`src/rtl/ps2_kbd_mmio_pkg.sv`:
```
// Shared constants and types for the memory-mapped PS/2 keyboard receiver.
// Bus encodings match the data-memory port; register offsets are decoded from addr[3:2].
package ps2_kbd_mmio_pkg;

    localparam logic        MEM_READ       = 1'b0;
    localparam logic        MEM_WRITE      = 1'b1;

    localparam logic [31:0] KBD_BASE       = 32'ha1000000;
    localparam logic [1:0]  KBD_REG_DATA   = 2'd0;
    localparam logic [1:0]  KBD_REG_STATUS = 2'd1;

    localparam int unsigned STAT_OVERFLOW  = 8;
    localparam int unsigned STAT_FRAME_ERR = 9;
    localparam int unsigned STAT_EMPTY     = 10;

    typedef enum logic [1:0] {
        StIdle,
        StData,
        StParity,
        StStop
    } rx_state_t;

    // Odd parity over the data byte plus the parity bit, and a high stop bit.
    function automatic logic frame_ok(input logic [7:0] data, input logic par, input logic stop);
        return (^{data, par}) & stop;
    endfunction

endpackage

```
`src/rtl/ps2_rx.sv`:
```
// PS/2 device-to-host frame receiver: synchroniser, falling-edge detect, frame FSM and
// inactivity timeout. Emits a one-cycle byte_valid or byte_err when a frame completes.
module ps2_rx
    import ps2_kbd_mmio_pkg::*;
#(
    parameter int unsigned TIMEOUT_CYCLES = 6000,
    parameter int unsigned SYNC_STAGES    = 2
) (
    input  logic       clk,
    input  logic       rst,
    input  logic       ps2_clk,
    input  logic       ps2_data,
    output logic [7:0] rx_byte,
    output logic       byte_valid,
    output logic       byte_err
);

    localparam int unsigned TW = $clog2(TIMEOUT_CYCLES + 1);

    logic [SYNC_STAGES-1:0] clk_sync, data_sync;
    logic                   clk_prev;
    logic                   clk_s, din, fall;

    rx_state_t state_q, state_d;
    logic [2:0]    bitcnt_q, bitcnt_d;
    logic [7:0]    shift_q, shift_d;
    logic          par_q, par_d;
    logic [TW-1:0] tmo_q, tmo_d;
    logic          valid_q, valid_d;
    logic          err_q, err_d;

    always_ff @(posedge clk or posedge rst) begin
        if (rst) begin
            clk_sync  <= '1;
            data_sync <= '1;
            clk_prev  <= 1'b1;
        end else begin
            clk_sync  <= {clk_sync[SYNC_STAGES-2:0], ps2_clk};
            data_sync <= {data_sync[SYNC_STAGES-2:0], ps2_data};
            clk_prev  <= clk_s;
        end
    end

    assign clk_s = clk_sync[SYNC_STAGES-1];
    assign din   = data_sync[SYNC_STAGES-1];
    assign fall  = clk_prev & ~clk_s;

    always_ff @(posedge clk or posedge rst) begin
        if (rst) begin
            state_q  <= StIdle;
            bitcnt_q <= '0;
            shift_q  <= '0;
            par_q    <= 1'b0;
            tmo_q    <= '0;
            valid_q  <= 1'b0;
            err_q    <= 1'b0;
        end else begin
            state_q  <= state_d;
            bitcnt_q <= bitcnt_d;
            shift_q  <= shift_d;
            par_q    <= par_d;
            tmo_q    <= tmo_d;
            valid_q  <= valid_d;
            err_q    <= err_d;
        end
    end

    always_comb begin
        state_d  = state_q;
        bitcnt_d = bitcnt_q;
        shift_d  = shift_q;
        par_d    = par_q;
        tmo_d    = tmo_q;
        valid_d  = 1'b0;
        err_d    = 1'b0;

        // A stalled partial frame is dropped silently once the line has been quiet too long.
        if (state_q != StIdle) begin
            if (fall) begin
                tmo_d = '0;
            end else if (tmo_q == TW'(TIMEOUT_CYCLES - 1)) begin
                tmo_d   = '0;
                state_d = StIdle;
            end else begin
                tmo_d = tmo_q + TW'(1);
            end
        end

        if (fall) begin
            case (state_q)
                StIdle: begin
                    if (!din) begin
                        state_d  = StData;
                        bitcnt_d = '0;
                        tmo_d    = '0;
                    end
                end
                StData: begin
                    shift_d  = {din, shift_q[7:1]};
                    bitcnt_d = bitcnt_q + 3'd1;
                    if (bitcnt_q == 3'd7) state_d = StParity;
                end
                StParity: begin
                    par_d   = din;
                    state_d = StStop;
                end
                StStop: begin
                    if (frame_ok(shift_q, par_q, din)) valid_d = 1'b1;
                    else                               err_d   = 1'b1;
                    state_d = StIdle;
                end
                default: state_d = StIdle;
            endcase
        end
    end

    assign rx_byte    = shift_q;
    assign byte_valid = valid_q;
    assign byte_err   = err_q;

endmodule

```
`src/rtl/ps2_kbd_mmio.sv`:
```
// Memory-mapped PS/2 keyboard: scancode FIFO behind a DATA/STATUS register pair with
// registered read data and an irq that is high while scancodes are pending.
module ps2_kbd_mmio
    import ps2_kbd_mmio_pkg::*;
#(
    parameter int unsigned FIFO_DEPTH     = 16,
    parameter int unsigned TIMEOUT_CYCLES = 6000,
    parameter int unsigned SYNC_STAGES    = 2
) (
    input  logic        clk,
    input  logic        rst,
    input  logic        ps2_clk,
    input  logic        ps2_data,
    input  logic        ena,
    input  logic        mem_rw,
    input  logic [31:0] addr,
    input  logic [31:0] wdata,
    output logic [31:0] rdata,
    output logic        irq
);

    localparam int unsigned AW = $clog2(FIFO_DEPTH);
    localparam int unsigned CW = AW + 1;

    logic [7:0] rx_byte;
    logic       byte_valid, byte_err;

    ps2_rx #(
        .TIMEOUT_CYCLES (TIMEOUT_CYCLES),
        .SYNC_STAGES    (SYNC_STAGES)
    ) u_rx (
        .clk        (clk),
        .rst        (rst),
        .ps2_clk    (ps2_clk),
        .ps2_data   (ps2_data),
        .rx_byte    (rx_byte),
        .byte_valid (byte_valid),
        .byte_err   (byte_err)
    );

    logic [7:0]    fifo_mem [FIFO_DEPTH];
    logic [AW-1:0] wr_ptr_q, wr_ptr_d, rd_ptr_q, rd_ptr_d;
    logic [CW-1:0] count_q, count_d;
    logic          overflow_q, overflow_d, frame_err_q, frame_err_d;
    logic [31:0]   rdata_q, rdata_d, status;
    logic          irq_q;
    logic [1:0]    sel;
    logic          rd_acc, wr_acc, empty, full, push, pop, clr_wr;

    logic unused_bus;
    assign unused_bus = ^{addr[31:4], addr[1:0], wdata[31:10], wdata[7:0]};

    always_comb begin
        sel    = addr[3:2];
        rd_acc = ena && (mem_rw == MEM_READ);
        wr_acc = ena && (mem_rw == MEM_WRITE);
        clr_wr = wr_acc && (sel == KBD_REG_STATUS);
        empty  = (count_q == '0);
        full   = (count_q == CW'(FIFO_DEPTH));
        pop    = rd_acc && (sel == KBD_REG_DATA) && !empty;
        // A pop in the same cycle frees the slot the incoming byte needs.
        push   = byte_valid && (!full || pop);

        wr_ptr_d = push ? wr_ptr_q + AW'(1) : wr_ptr_q;
        rd_ptr_d = pop  ? rd_ptr_q + AW'(1) : rd_ptr_q;
        case ({push, pop})
            2'b10:   count_d = count_q + CW'(1);
            2'b01:   count_d = count_q - CW'(1);
            default: count_d = count_q;
        endcase

        overflow_d  = overflow_q;
        frame_err_d = frame_err_q;
        if (clr_wr && wdata[STAT_OVERFLOW])  overflow_d  = 1'b0;
        if (clr_wr && wdata[STAT_FRAME_ERR]) frame_err_d = 1'b0;
        if (byte_valid && !push)             overflow_d  = 1'b1;
        if (byte_err)                        frame_err_d = 1'b1;

        status                 = '0;
        status[7:0]            = 8'(count_q);
        status[STAT_OVERFLOW]  = overflow_q;
        status[STAT_FRAME_ERR] = frame_err_q;
        status[STAT_EMPTY]     = empty;

        rdata_d = rdata_q;
        if (rd_acc) begin
            case (sel)
                KBD_REG_DATA:   rdata_d = empty ? '0 : {23'b0, 1'b1, fifo_mem[rd_ptr_q]};
                KBD_REG_STATUS: rdata_d = status;
                default:        rdata_d = '0;
            endcase
        end
    end

    always_ff @(posedge clk) begin
        if (push) fifo_mem[wr_ptr_q] <= rx_byte;
    end

    always_ff @(posedge clk or posedge rst) begin
        if (rst) begin
            wr_ptr_q    <= '0;
            rd_ptr_q    <= '0;
            count_q     <= '0;
            overflow_q  <= 1'b0;
            frame_err_q <= 1'b0;
            rdata_q     <= '0;
            irq_q       <= 1'b0;
        end else begin
            wr_ptr_q    <= wr_ptr_d;
            rd_ptr_q    <= rd_ptr_d;
            count_q     <= count_d;
            overflow_q  <= overflow_d;
            frame_err_q <= frame_err_d;
            rdata_q     <= rdata_d;
            irq_q       <= (count_q != '0);
        end
    end

    assign rdata = rdata_q;
    assign irq   = irq_q;

endmodule

```
`config.mk`:
```
export PLATFORM = asap7
export DESIGN_NAME = ps2_kbd_mmio
export DESIGN_NICKNAME = d
export VERILOG_FILES = /design/src/rtl/ps2_kbd_mmio_pkg.sv /design/src/rtl/ps2_rx.sv /design/src/rtl/ps2_kbd_mmio.sv
export SDC_FILE = /design/constraint.sdc
export NUM_CORES = 1
export LEC_CHECK = 0
export BUFFER_PORTS_ARGS = -buffer_cell BUFx2_ASAP7_75t_R
export CAP_MARGIN = 0
export CORE_ASPECT_RATIO = 1.4
export CORE_MARGIN = 2
export CORE_UTILIZATION = 50
export CORNER = BC
export CTS_CLUSTER_SIZE = 30
export DETAILED_ROUTE_END_ITERATION = 8
export GPL_ROUTABILITY_DRIVEN = 0
export PLACE_DENSITY = 0.75
export REMOVE_ABC_BUFFERS = 1
export SETUP_SLACK_MARGIN = 5.0
export SKIP_LAST_GASP = 1
export SYNTH_ARGS = -nofsm -noshare
export SYNTH_HDL_FRONTEND = slang
export SYNTH_SLANG_ARGS = --single-unit
```
`constraint.sdc`:
```
# times in ps, capacitances in fF
create_clock -name clk -period 402 [get_ports clk]
set_input_delay 60.3 -clock clk [delete_from_list [all_inputs] [get_ports clk]]
set_output_delay 60.3 -clock clk [all_outputs]
set_load 2 [all_outputs]
```
# Word-level counts from Yosys, hierarchy flattened
# Memories as Yosys holds them, arrays and structs flattened.
# Cells that the tools add are included.
# Widths: inputs -> output; s select.
# op_classes
addsub	6
n_reduce_logical	26
n_bitwise	4
n_eq_ne	10
mux	30
# ops
cell	n
$mux 13	6
$pmux 11 s2	1
$add 13x1->13 const B	1
$eq 13x13->1 const B	1
$mux 1	12
$mux 2	6
$pmux 5 s2	1
$reduce_bool 2->1	5
$logic_and 1x1->1	9
$mux 9	1
$reduce_xor 9->1	1
$add 4x1->4 const B	2
$pmux 2 s4	1
$eq 2x1->1 const B	3
$eq 2x2->1 const B	3
$pmux 3 s2	1
$add 5x1->5 const B	1
$eq 5x5->1 const B	1
$logic_not 5->1	1
$reduce_bool 5->1	1
$sub 5x1->5 const B	1
$logic_not 2->1	2
$reduce_and 2->1	2
$add 3x1->3 const B	1
other kinds (8)	12
# word_totals
wordCells	94
ramBits	128
inputBits	70
memories	1
register_bits	82
# mem_list
name	depth	width	read_ports	rd_clocked_by_memory_dff	wr	line	text
fifo_mem	16	8	1	0	1	ps2_kbd_mmio.sv:41	logic [7:0] fifo_mem [FIFO_DEPTH];

# Longest topological paths before layout
# Gate-level depths: netlist (run 1).
# depth
depth_word	9
depth_mapped	12
ltp_nobuf	10

# Hierarchy
# From an unflattened synthesis (run 1), not the netlist that was laid out.
# hier_totals
cells_unflattened	1029
area_unflattened_um2	138.933
# modules_own_cells
module	seq_area_each_um2	area_each_um2	cells_per_inst	n_inst
ps2_kbd_mmio	47.560	111.785	843	1
ps2_rx	12.889	27.148	186	1

# Least setup slack after synthesis (run 1)
# Ideal clock, no wire load.
# synth_path
kind	register -> register
from	register count_q[2]
to	register count_q[3]
synth_period_minus_slack_ps	295.6
required_time_ps	387.3
t_arrival_ps	280.9
slack_ps	106.4
stages_incl_launch_ff	13
path_cell_list	DFFASRHQNx1 BUFx6f AND5x1 OR4x1 BUFx2 NOR2x2 FAx1 INVx1 FAx1 INVx1 OA211x2 AO21x1 XNOR2x2
# synth_between
elab_chain_cells	7
elab_cells_between_ends	13
cone_classes	add/sub: 2; eq/ne: 3; mux: 1; reduce/logical: 7
# synth_rtl
element	line	text
from (decl)	ps2_kbd_mmio.sv:43	logic [CW-1:0] count_q, count_d;
from (signal assigned)	ps2_kbd_mmio.sv:111	count_q <= count_d;
$logic_not 5->1	ps2_kbd_mmio.sv:58	empty = (count_q == '0);
$logic_not 1->1	ps2_kbd_mmio.sv:60	pop = rd_acc && (sel == KBD_REG_DATA) && !empty;
$logic_and 1x1->1	ps2_kbd_mmio.sv:60	
$logic_or 1x1->1	ps2_kbd_mmio.sv:62	push = byte_valid && (!full || pop);
$logic_and 1x1->1	ps2_kbd_mmio.sv:62	
$eq 2x1->1 or $eq 2x2->1 (tied branches)	ps2_kbd_mmio.sv:66	case ({push, pop})
$pmux 5 s2 or $reduce_bool 2->1 (tied branches)	-	
# Parallel ways exist; a longest one is shown, timed or not.
# A chain may end at the register's enable or synchronous reset.

# Final worst setup path (run 1)
# Same ends and word-level chain as after synthesis.

==> impl_metrics.toml, run 1 <==
[outcome]
status = "finished, final reports clean"

[sta]
tightest_slew_ps = 192.3
fmax_mhz = 3326
report.final.slew_viol_count = 0
hold_viol_final = 0
slew_headroom = 0.3991
finalCritPeriodShare = 0.7478
setup_viol = 0
layout_setup_ws_ps = 101.4
skew_ps = 6.666
fin_crit_ps = 300.6
rsz0062_at_grt = "no"

[die]
die_area_um2 = 428.8
rows = 72
start_util = 0.5106
core_um2 = 271.9
chipWidth_um = 18.08
die_y_um = 23.72
design.portCount = 103

[clocking]
clk_pin_slew_ps = 15
root_buffer = "BUFx4"
htree_levels = 4
cts_setup_buffers = 0
clk_path_buf_depth = 2
clock_latency_ps = 67
cts.sinks = 189
cts_buffers = 17
cts_tree = "built"

[detailed_routing]
vias = 8661
wl_per_cell_um = 2.033
drt-pass1-iter-count = 4
routed_wl_um = 2495
drc_errors = 0
vias_per_cell = 7.059
drt_iter0_markers = 213
antenna_left = 0

[worst_hold_path]
hp-class = "input port to flop"
hold-path-cell-count = 2

[critical_path]
arrival_ps = 351
worstPathRequired_ps = 452
worst-setup-path-type = "flop to flop"
path_max_fanout = 8
r2r_cells = 10
critPathLaunchType = "flop"
setup.worst_path.end_class = "flop"

[logic_synthesis]
synth_compound_area_frac = 0.2504
yosysWarnings = 1
syn_area_um2 = 138.8
syn_area_per_cell_um2 = 0.1358
synth_comb_area_leader = "compound AO/OA/AOI/OAI gates"
ys_seq_area_frac = 0.4354
synth_adder_area_share = 0.002941
synthCells = 1022
synthXorXnorAreaFrac = 0.02195
ys_ff_latch = 189
synth-simple-area-share = 0.2010
post_synth_num_cell_types = 35

[placement]
dp.cells = 1193
hpwl_um = 1771
portBuffers = 21
dp_slack_ps = 107.9
dpl_cell_area_um2 = 142.2

[grt]
grt.busiest_layer = "M3"
gr-usage-m3 = 0.1576
grt_max_degree = 71
first_global_vias = 7953
grt_use_total = 0.07164
overflow = 0
grt_pass1_wl_um = 3993
grtUsagem4 = 0.01869
grt_use_m2 = 0.1528

[power]
p_total_mw = 2.228
powerDensity_nw_per_um2 = 15080
vdd_drop_max_uv = 4823
p_leak_nw = 89.60

[job]
drv_cap = 0

[final_layout]
drive_above_1_share = 0.3149
nNetsFinal = 1142
finalInstanceArea_um2 = 147.8
area_growth_syn_to_layout_pct = 6.437
nFillCells = 1384
final_cells = 1227
antenna_cells = 0
==> state kept, by name, summed over array words and instances (netlist names), 2 cells and up <==
name	cells
u_rx.state_q	2
wr_ptr_q	4
u_rx.clk_sync	2
u_rx.bitcnt_q	3
fifo_mem	128
rd_ptr_q	4
u_rx.data_sync	2
u_rx.rx_byte	8
rdata	11
count_q	5
u_rx.tmo_q	13
==> through the flow <==
| step | TNS (ps) | util | hold slack [ps] |
|---|---|---|---|
| final | 0 | 0.5435 | 4.707 |
| after global routing | 0 | 0.5435 | 0.7608 |
| after CTS | 0 | 0.5435 | 3.051 |
| after detailed placement | 0 | 0.5228 | 31.45 |
| after global placement | 0 | 0.5228 | 31.02 |
| after floorplan | -427.1 | - | 30.83 |
==> path summary, 6_finish.rpt <==
check | start | to | slack, ps
min in group asynchronous | rst | u_rx.bitcnt_q[0]$_DFFE_PP0P_ | 20
hold / removal | ps2_data | u_rx.data_sync[0]$_DFF_PP1_ | 5
hold reg to reg | u_rx.data_sync[0]$_DFF_PP1_ | u_rx.data_sync[1]$_DFF_PP1_ | 32
max in group asynchronous | rst | rd_ptr_q[3]$_DFFE_PP0P_ | 311
setup reg to reg | count_q[2]$_DFFE_PP0P_ | count_q[3]$_DFFE_PP0P_ | 101
setup / recovery | count_q[2]$_DFFE_PP0P_ | count_q[3]$_DFFE_PP0P_ | 101
==> cell usage after synthesis, drive strengths merged <==
cell type	instances	share of area
NAND2	142	0.090
DFFHQN	128	0.27
INV	113	0.036
BUF	89	0.052
AOI21	86	0.072
AND2	82	0.052
OA211	69	0.058
OA21	65	0.048
DFFASRHQN	61	0.17
AND3	26	0.016
OR3	23	0.014
AO21	18	0.011
OA33	17	0.018
XNOR2	17	0.020
AOI211	16	0.020
OR2	14	0.0088
OAI22	13	0.014
NOR2	11	0.0074
OR4	7	0.0051
AND4	6	0.0044
OAI21	5	0.0042
AO32	3	0.0025
FA	2	0.0029
XOR2	2	0.0023
AND5	1	0.00084
NOR3	1	0.0012
OA22	1	0.0011
OA31	1	0.0016
OR5	1	0.00084
TIEHI	1	0.00032
TIELO	1	0.00032
==> kinds of logic (layout without fill, tap and decap cells) <==
group	after synthesis	in the layout
buf+inv	202	183
flops	189	189
other cells	2	82
compound gates	294	294
simple gates	314	314
xor+xnor	19	19
fa+ha+maj	2	2
==> layout by cell type, fill, tap and decap left out, drive strengths merged, types with 17 or more instances in the layout <==
| master | instances |
|---|---|
| OA21 | 65 |
| OR3 | 23 |
| AO21 | 18 |
| BUF | 60 |
| AOI21 | 86 |
| TIEHI | 61 |
| NAND2 | 142 |
| DFFHQN | 128 |
| OA33 | 17 |
| AND2 | 82 |
| OA211 | 69 |
| TIELO | 21 |
| XNOR2 | 17 |
| DFFASRHQN | 61 |
| INV | 123 |
| AND3 | 26 |
==> repair_timing <==
item / in CTS / in global routing
hold endpoints to repair: 2 / 0
resized for setup: 0 / 0
hold buffers: 2 / 0
==> final cells by class <==
type,count,area [µm²],share of cell area
Clock buffer,22,4.607,0.03118
Clock inverter,10,0.8602,0.005821
Inverter,113,4.957,0.03355
Multi-Input combinational cell,629,66.12,0.4475
Sequential cell,189,60.45,0.4091
Tap cell,144,4.199,0.02842
Tie cell,82,3.587,0.02427
Timing Repair Buffer,38,2.989,0.02023
==> worst max-delay path, stage by stage, from the launching register on <==
cell and delay [ps]:
DFFASRHQNx1 64, AND5x1 40, OR4x1 22, NOR2x2 19, FAx1 30, INVx1 14, FAx1 22, INVx1 8
OA211x2 27, AO21x1 17, XNOR2x2 20
==> where the power goes <==
part           internal [mW]  switching [mW]  total (mW)
Sequential             0.746           0.124       0.870
Combinational          0.355           0.389       0.744
Clock                  0.338           0.277       0.614
==> routing by layer <==
layer	share of wire	wire, µm
M6	0	0
M2	0.38	950
M7	0	0
M5	0.016	40
M4	0.068	169
M3	0.53	1334
Note: power is estimated with default switching activity, not from simulation.
==> inputs of run 2 (changes only) <==
Settings changed: PLACE_DENSITY 0.75 to 0.78.
Clock period 402 ps to 260 ps, I/O delays scaled along.
==> run 2 against run 1 <==
- first-iteration DRC count increased by 10%
- global-route usage increased by 0.25 points
- largest power group is now combinational cells
- hold slack improved by 0.097 ps
- via count increased by 3.7%
- fmax increased by 21%
- sequential share of layout area decreased by 0.95 points
- clock skew decreased by 0.88 ps
==> impl_metrics.toml, run 2 (synthesized netlist as in run 1, its figures left out) <==
[grt]
first_global_vias = 8175
grt_pass1_wl_um = 4093
grt_max_degree = 35
overflow = 0
grt_use_total = 0.07417

[power]
p_total_mw = 3.543
powerDensity_nw_per_um2 = 23420
p_leak_nw = 92.77
vdd_drop_max_uv = 7685

[placement]
dp.cells = 1218
hpwl_um = 1882
dpl_cell_area_um2 = 144.7
portBuffers = 21

[final_layout]
utilization = 0.5565
nNetsFinal = 1179
largest_reg_flops = 128
drive_above_1_share = 0.3375
finalInstanceArea_um2 = 151.3
multi_input_area_um2 = 66.12
seq_area_um2 = 60.45
final_common_cell = "NAND2x1"
antenna_cells = 0
area_growth_syn_to_layout_pct = 8.979
final_cells = 1264
largest-register = "fifo_mem"
nFillCells = 1374
mostFrequentLayoutCells = "NAND2x1 (141), DFFHQNx1 (128), INVx1 (112), AOI21x1 (86), AND2x2 (82)"

[detailed_routing]
wl_per_cell_um = 2.029
vias_per_cell = 7.104
drc_errors = 0
drt-pass1-iter-count = 4
vias = 8979
antenna_left = 0
routed_wl_um = 2565
drt_iter0_markers = 235

[sta]
fin_crit_ps = 249.2
report.final.slew_viol_count = 0
finalCritPeriodShare = 0.9586
setup_viol = 0
fmax_mhz = 4012
hold_viol_final = 0
skew_ps = 5.787
tightest_slew_ps = 85.81
slew_headroom = 0.7319
tns_ps = 0
rsz0062_at_grt = "yes"

[die]
core_um2 = 271.9
die_area_um2 = 428.8
start_util = 0.5106
design.portCount = 103
die_y_um = 23.72
rows = 72
chipWidth_um = 18.08

[critical_path]
worstPathRequired_ps = 314
arrival_ps = 303
critPathLaunchType = "flop"
worst-setup-path-type = "flop to flop"
ff2ff_setup_slack_ps = 11
setup.worst_path.end_class = "flop"
path_max_fanout = 2

[clocking]
cts_buffers = 17
clock_latency_ps = 66
htree_levels = 4
clk_path_buf_depth = 2
root_buffer = "BUFx4"
cts_tree = "built"
cts.sinks = 189
clk_pin_slew_ps = 13

[outcome]
status = "finished, final reports clean"

[job]
drv_cap = 0

[worst_hold_path]
hp-class = "input port to flop"
run 2: path summary, 6_finish.rpt:
| kind | end | depth (start not counted) | from |
|---|---|---|---|
| max in group asynchronous | rd_ptr_q[3]$_DFFE_PP0P_ | 5 | rst |
| max reg2reg | count_q[3]$_DFFE_PP0P_ | 10 | count_q[3]$_DFFE_PP0P_ |
| min reg2reg | frame_err_q$_DFFE_PP0P_ | 1 | u_rx.byte_err$_DFF_PP0_ |
| min in group asynchronous | frame_err_q$_DFFE_PP0P_ | 4 | rst |
| min | overflow_q$_DFFE_PP0P_ | 3 | wdata[8] |
| max | count_q[3]$_DFFE_PP0P_ | 10 | count_q[3]$_DFFE_PP0P_ |
run 2: repair_timing:
action	CTS	global route
setup buffers	0	3
resized for setup	0	0
hold buffers	11	0
endpoints found under the hold margin	25	0
setup endpoints to repair	0	17
run 2: cell type report:
type / instances / share of cell area
tap: 144 / 0.02775
inverter: 113 / 0.03276
sequential: 189 / 0.3995
multi-input combinational: 629 / 0.4370
tie: 82 / 0.02371
timing repair buffer: 75 / 0.04337
clock inverter: 3 / 0.001638
clock buffer: 29 / 0.03421
run 2: worst max-delay path: stages (launching register included):
cell	delay, ps
DFFASRHQNx1	43
AND5x1	33
OR4x1	20
NOR2x2	12
FAx1	22
INVx1	13
FAx1	21
INVx1	8
OA211x2	27
AO21x1	17
XNOR2x2	20
run 2: routing by layer:
layer,up-vias,GRT usage,wire length [µm]
M1,3490,-,-
M2,4977,0.1474,862
M3,468,0.1700,1433
M4,44,0.02373,223
M5,0,0.01581,45
M6,0,0,0
M7,-,0,0
run 2: per-stage QoR:
step,hold slack (ps),setup WS [ps]
floorplan,29.03,-195.0
global placement,31.06,10.28
detailed placement,31.56,9.302
CTS,1.447,7.997
global route,0.5525,3.775
finish,4.804,10.76
run 2: report_power, final:
group	total, mW	switching, mW	internal, mW
logic	1.36	0.736	0.621
clock network	0.942	0.398	0.544
registers	1.24	0.0896	1.15
==> inputs of run 3 (changes only) <==
Settings changed: CORE_UTILIZATION 50 to 53, PLACE_DENSITY 0.78 to 0.81.
==> run 3 against run 2 <==
- cell area increased by 0.17%
- largest cell class unchanged
- critical path depth stayed put
- critical path type unchanged
- non-clock buffer count down 6
- sequential cell count unchanged
- register-to-register slack got worse by 5 ps
==> impl_metrics.toml, run 3 (synthesized netlist as in run 1, its figures left out) <==
[clocking]
cts.sinks = 189
clk_path_buf_depth = 2
cts_tree = "built"
cts_setup_buffers = 0
cts_buffers = 17
clk_pin_slew_ps = 15
htree_levels = 4
root_buffer = "BUFx4"
clock_latency_ps = 66

[final_layout]
largest-register = "fifo_mem"
seq_area_um2 = 60.45
area_growth_syn_to_layout_pct = 9.168
final_common_cell = "NAND2x1"
largest_reg_flops = 128
antenna_cells = 0
nFillCells = 1293
finalInstanceArea_um2 = 151.6
utilization = 0.5893
drive_above_1_share = 0.3339
mostFrequentLayoutCells = "NAND2x1 (141), DFFHQNx1 (128), INVx1 (112), AOI21x1 (86), AND2x2 (82)"
final_cells = 1254
multi_input_area_um2 = 66.12
nNetsFinal = 1173

[die]
rows = 70
die_y_um = 23.15
die_area_um2 = 409.2
design.portCount = 103
core_um2 = 257.2
chipWidth_um = 17.68
start_util = 0.5398

[sta]
hold_viol_final = 0
fin_crit_ps = 254.2
fmax_mhz = 3934
slew_headroom = 0.5916
tightest_slew_ps = 130.7
rsz0062_at_grt = "yes"
holdWs_ps = 3.648
layout_setup_ws_ps = 5.800
skew_ps = 4.818
finalCritPeriodShare = 0.9777
report.final.slew_viol_count = 0
setup_viol = 0

[detailed_routing]
drt_iter0_markers = 207
vias = 9046
drt-pass1-iter-count = 4
antenna_left = 0
vias_per_cell = 7.214
drc_errors = 0
wl_per_cell_um = 2.034
routed_wl_um = 2551

[critical_path]
path_cells = "AND5x1 -> OR4x1 -> NOR2x2 -> FAx1 -> INVx1 -> FAx1 -> INVx1 -> OA211x2 -> AO21x1 -> XNOR2x2"
arrival_ps = 307
worst-setup-path-type = "flop to flop"
critPathLaunchType = "flop"
critPathMaxStageDelay_ps = 43
cpMaxStageDelayCell = "DFFASRHQNx1"
path_buf_inv = 2
r2r_cells = 10
setup.worst_path.end_class = "flop"
cpLargestDelayFamily = "simple AND/OR/NAND/NOR gates"
worstPathRequired_ps = 313
worst-path-stages = 10
path_max_fanout = 3

[placement]
dpl_cell_area_um2 = 144.4
dp.cells = 1213
dp_slack_ps = 7.232
portBuffers = 21
hpwl_um = 1861

[grt]
overflow = 0
grt_pass1_wl_um = 4044
grt_use_total = 0.07505
first_global_vias = 8072
grt_max_degree = 39

[worst_hold_path]
hp-class = "input port to flop"
hold-path-cell-count = 3

[power]
p_leak_nw = 92.37
vdd_drop_max_uv = 7777
powerDensity_nw_per_um2 = 23410

[job]
drv_cap = 0

[outcome]
status = "finished, final reports clean"
==> run 3: tightest hold or removal path: cells and delay by family <==
family,cells,cell delay (ps)
and+or+nand+nor,1,22
buffers and inverters,1,11
AOI/OAI and AO/OA,1,8
==> run 3: layout make-up <==
class,instances,area share
Inverter,113,0.03271
Clock inverter,12,0.01356
Tie cell,82,0.02367
Timing Repair Buffer,69,0.03886
Tap cell,140,0.02694
Clock buffer,20,0.02915
Multi-Input combinational cell,629,0.4363
Sequential cell,189,0.3988
==> run 3: final timing paths <==
path	startpoint	to	slack (ps)
max	count_q[1]$_DFFE_PP0P_	count_q[3]$_DFFE_PP0P_	6
min	ena	overflow_q$_DFFE_PP0P_	4
max reg2reg	count_q[1]$_DFFE_PP0P_	count_q[3]$_DFFE_PP0P_	6
min reg2reg	u_rx.clk_sync[0]$_DFF_PP1_	u_rx.clk_sync[1]$_DFF_PP1_	32
max in group asynchronous	rst	count_q[3]$_DFFE_PP0P_	175
min in group asynchronous	rst	frame_err_q$_DFFE_PP0P_	10
==> run 3: metal layers <==
layer  track usage  vias up  wire length [µm]
M7               0        -                 0
M6               0        0                 0
M5         0.01590        0                39
M4         0.01709       51               191
M3          0.1722      423              1414
M2          0.1547     5094               905
M1               -     3478                 -
==> run 3: metrics by stage <==
stage / total power, mW / TNS, ps
after global placement: 2.592 / 0
final: 3.547 / 0
after global routing: 3.639 / 0
after CTS: 3.552 / 0
after floorplan: 2.277 / -2343
after detailed placement: 2.599 / 0
==> run 3: report_power, final <==
group | switching [mW] | total, mW | leakage [nW] | internal, mW
combinational | 0.729 | 1.34 | 64.5 | 0.608
clock | 0.456 | 0.974 | 5.23 | 0.518
sequential | 0.0842 | 1.24 | 22.7 | 1.15
total | 1.27 | 3.55 | 92.4 | 2.28
==> run 3: timing repair <==
item                       4_1_cts  5_1_grt
resized for setup                0        0
hold buffers                     6        3
hold endpoints to repair         2        3
setup endpoints to repair        0        1
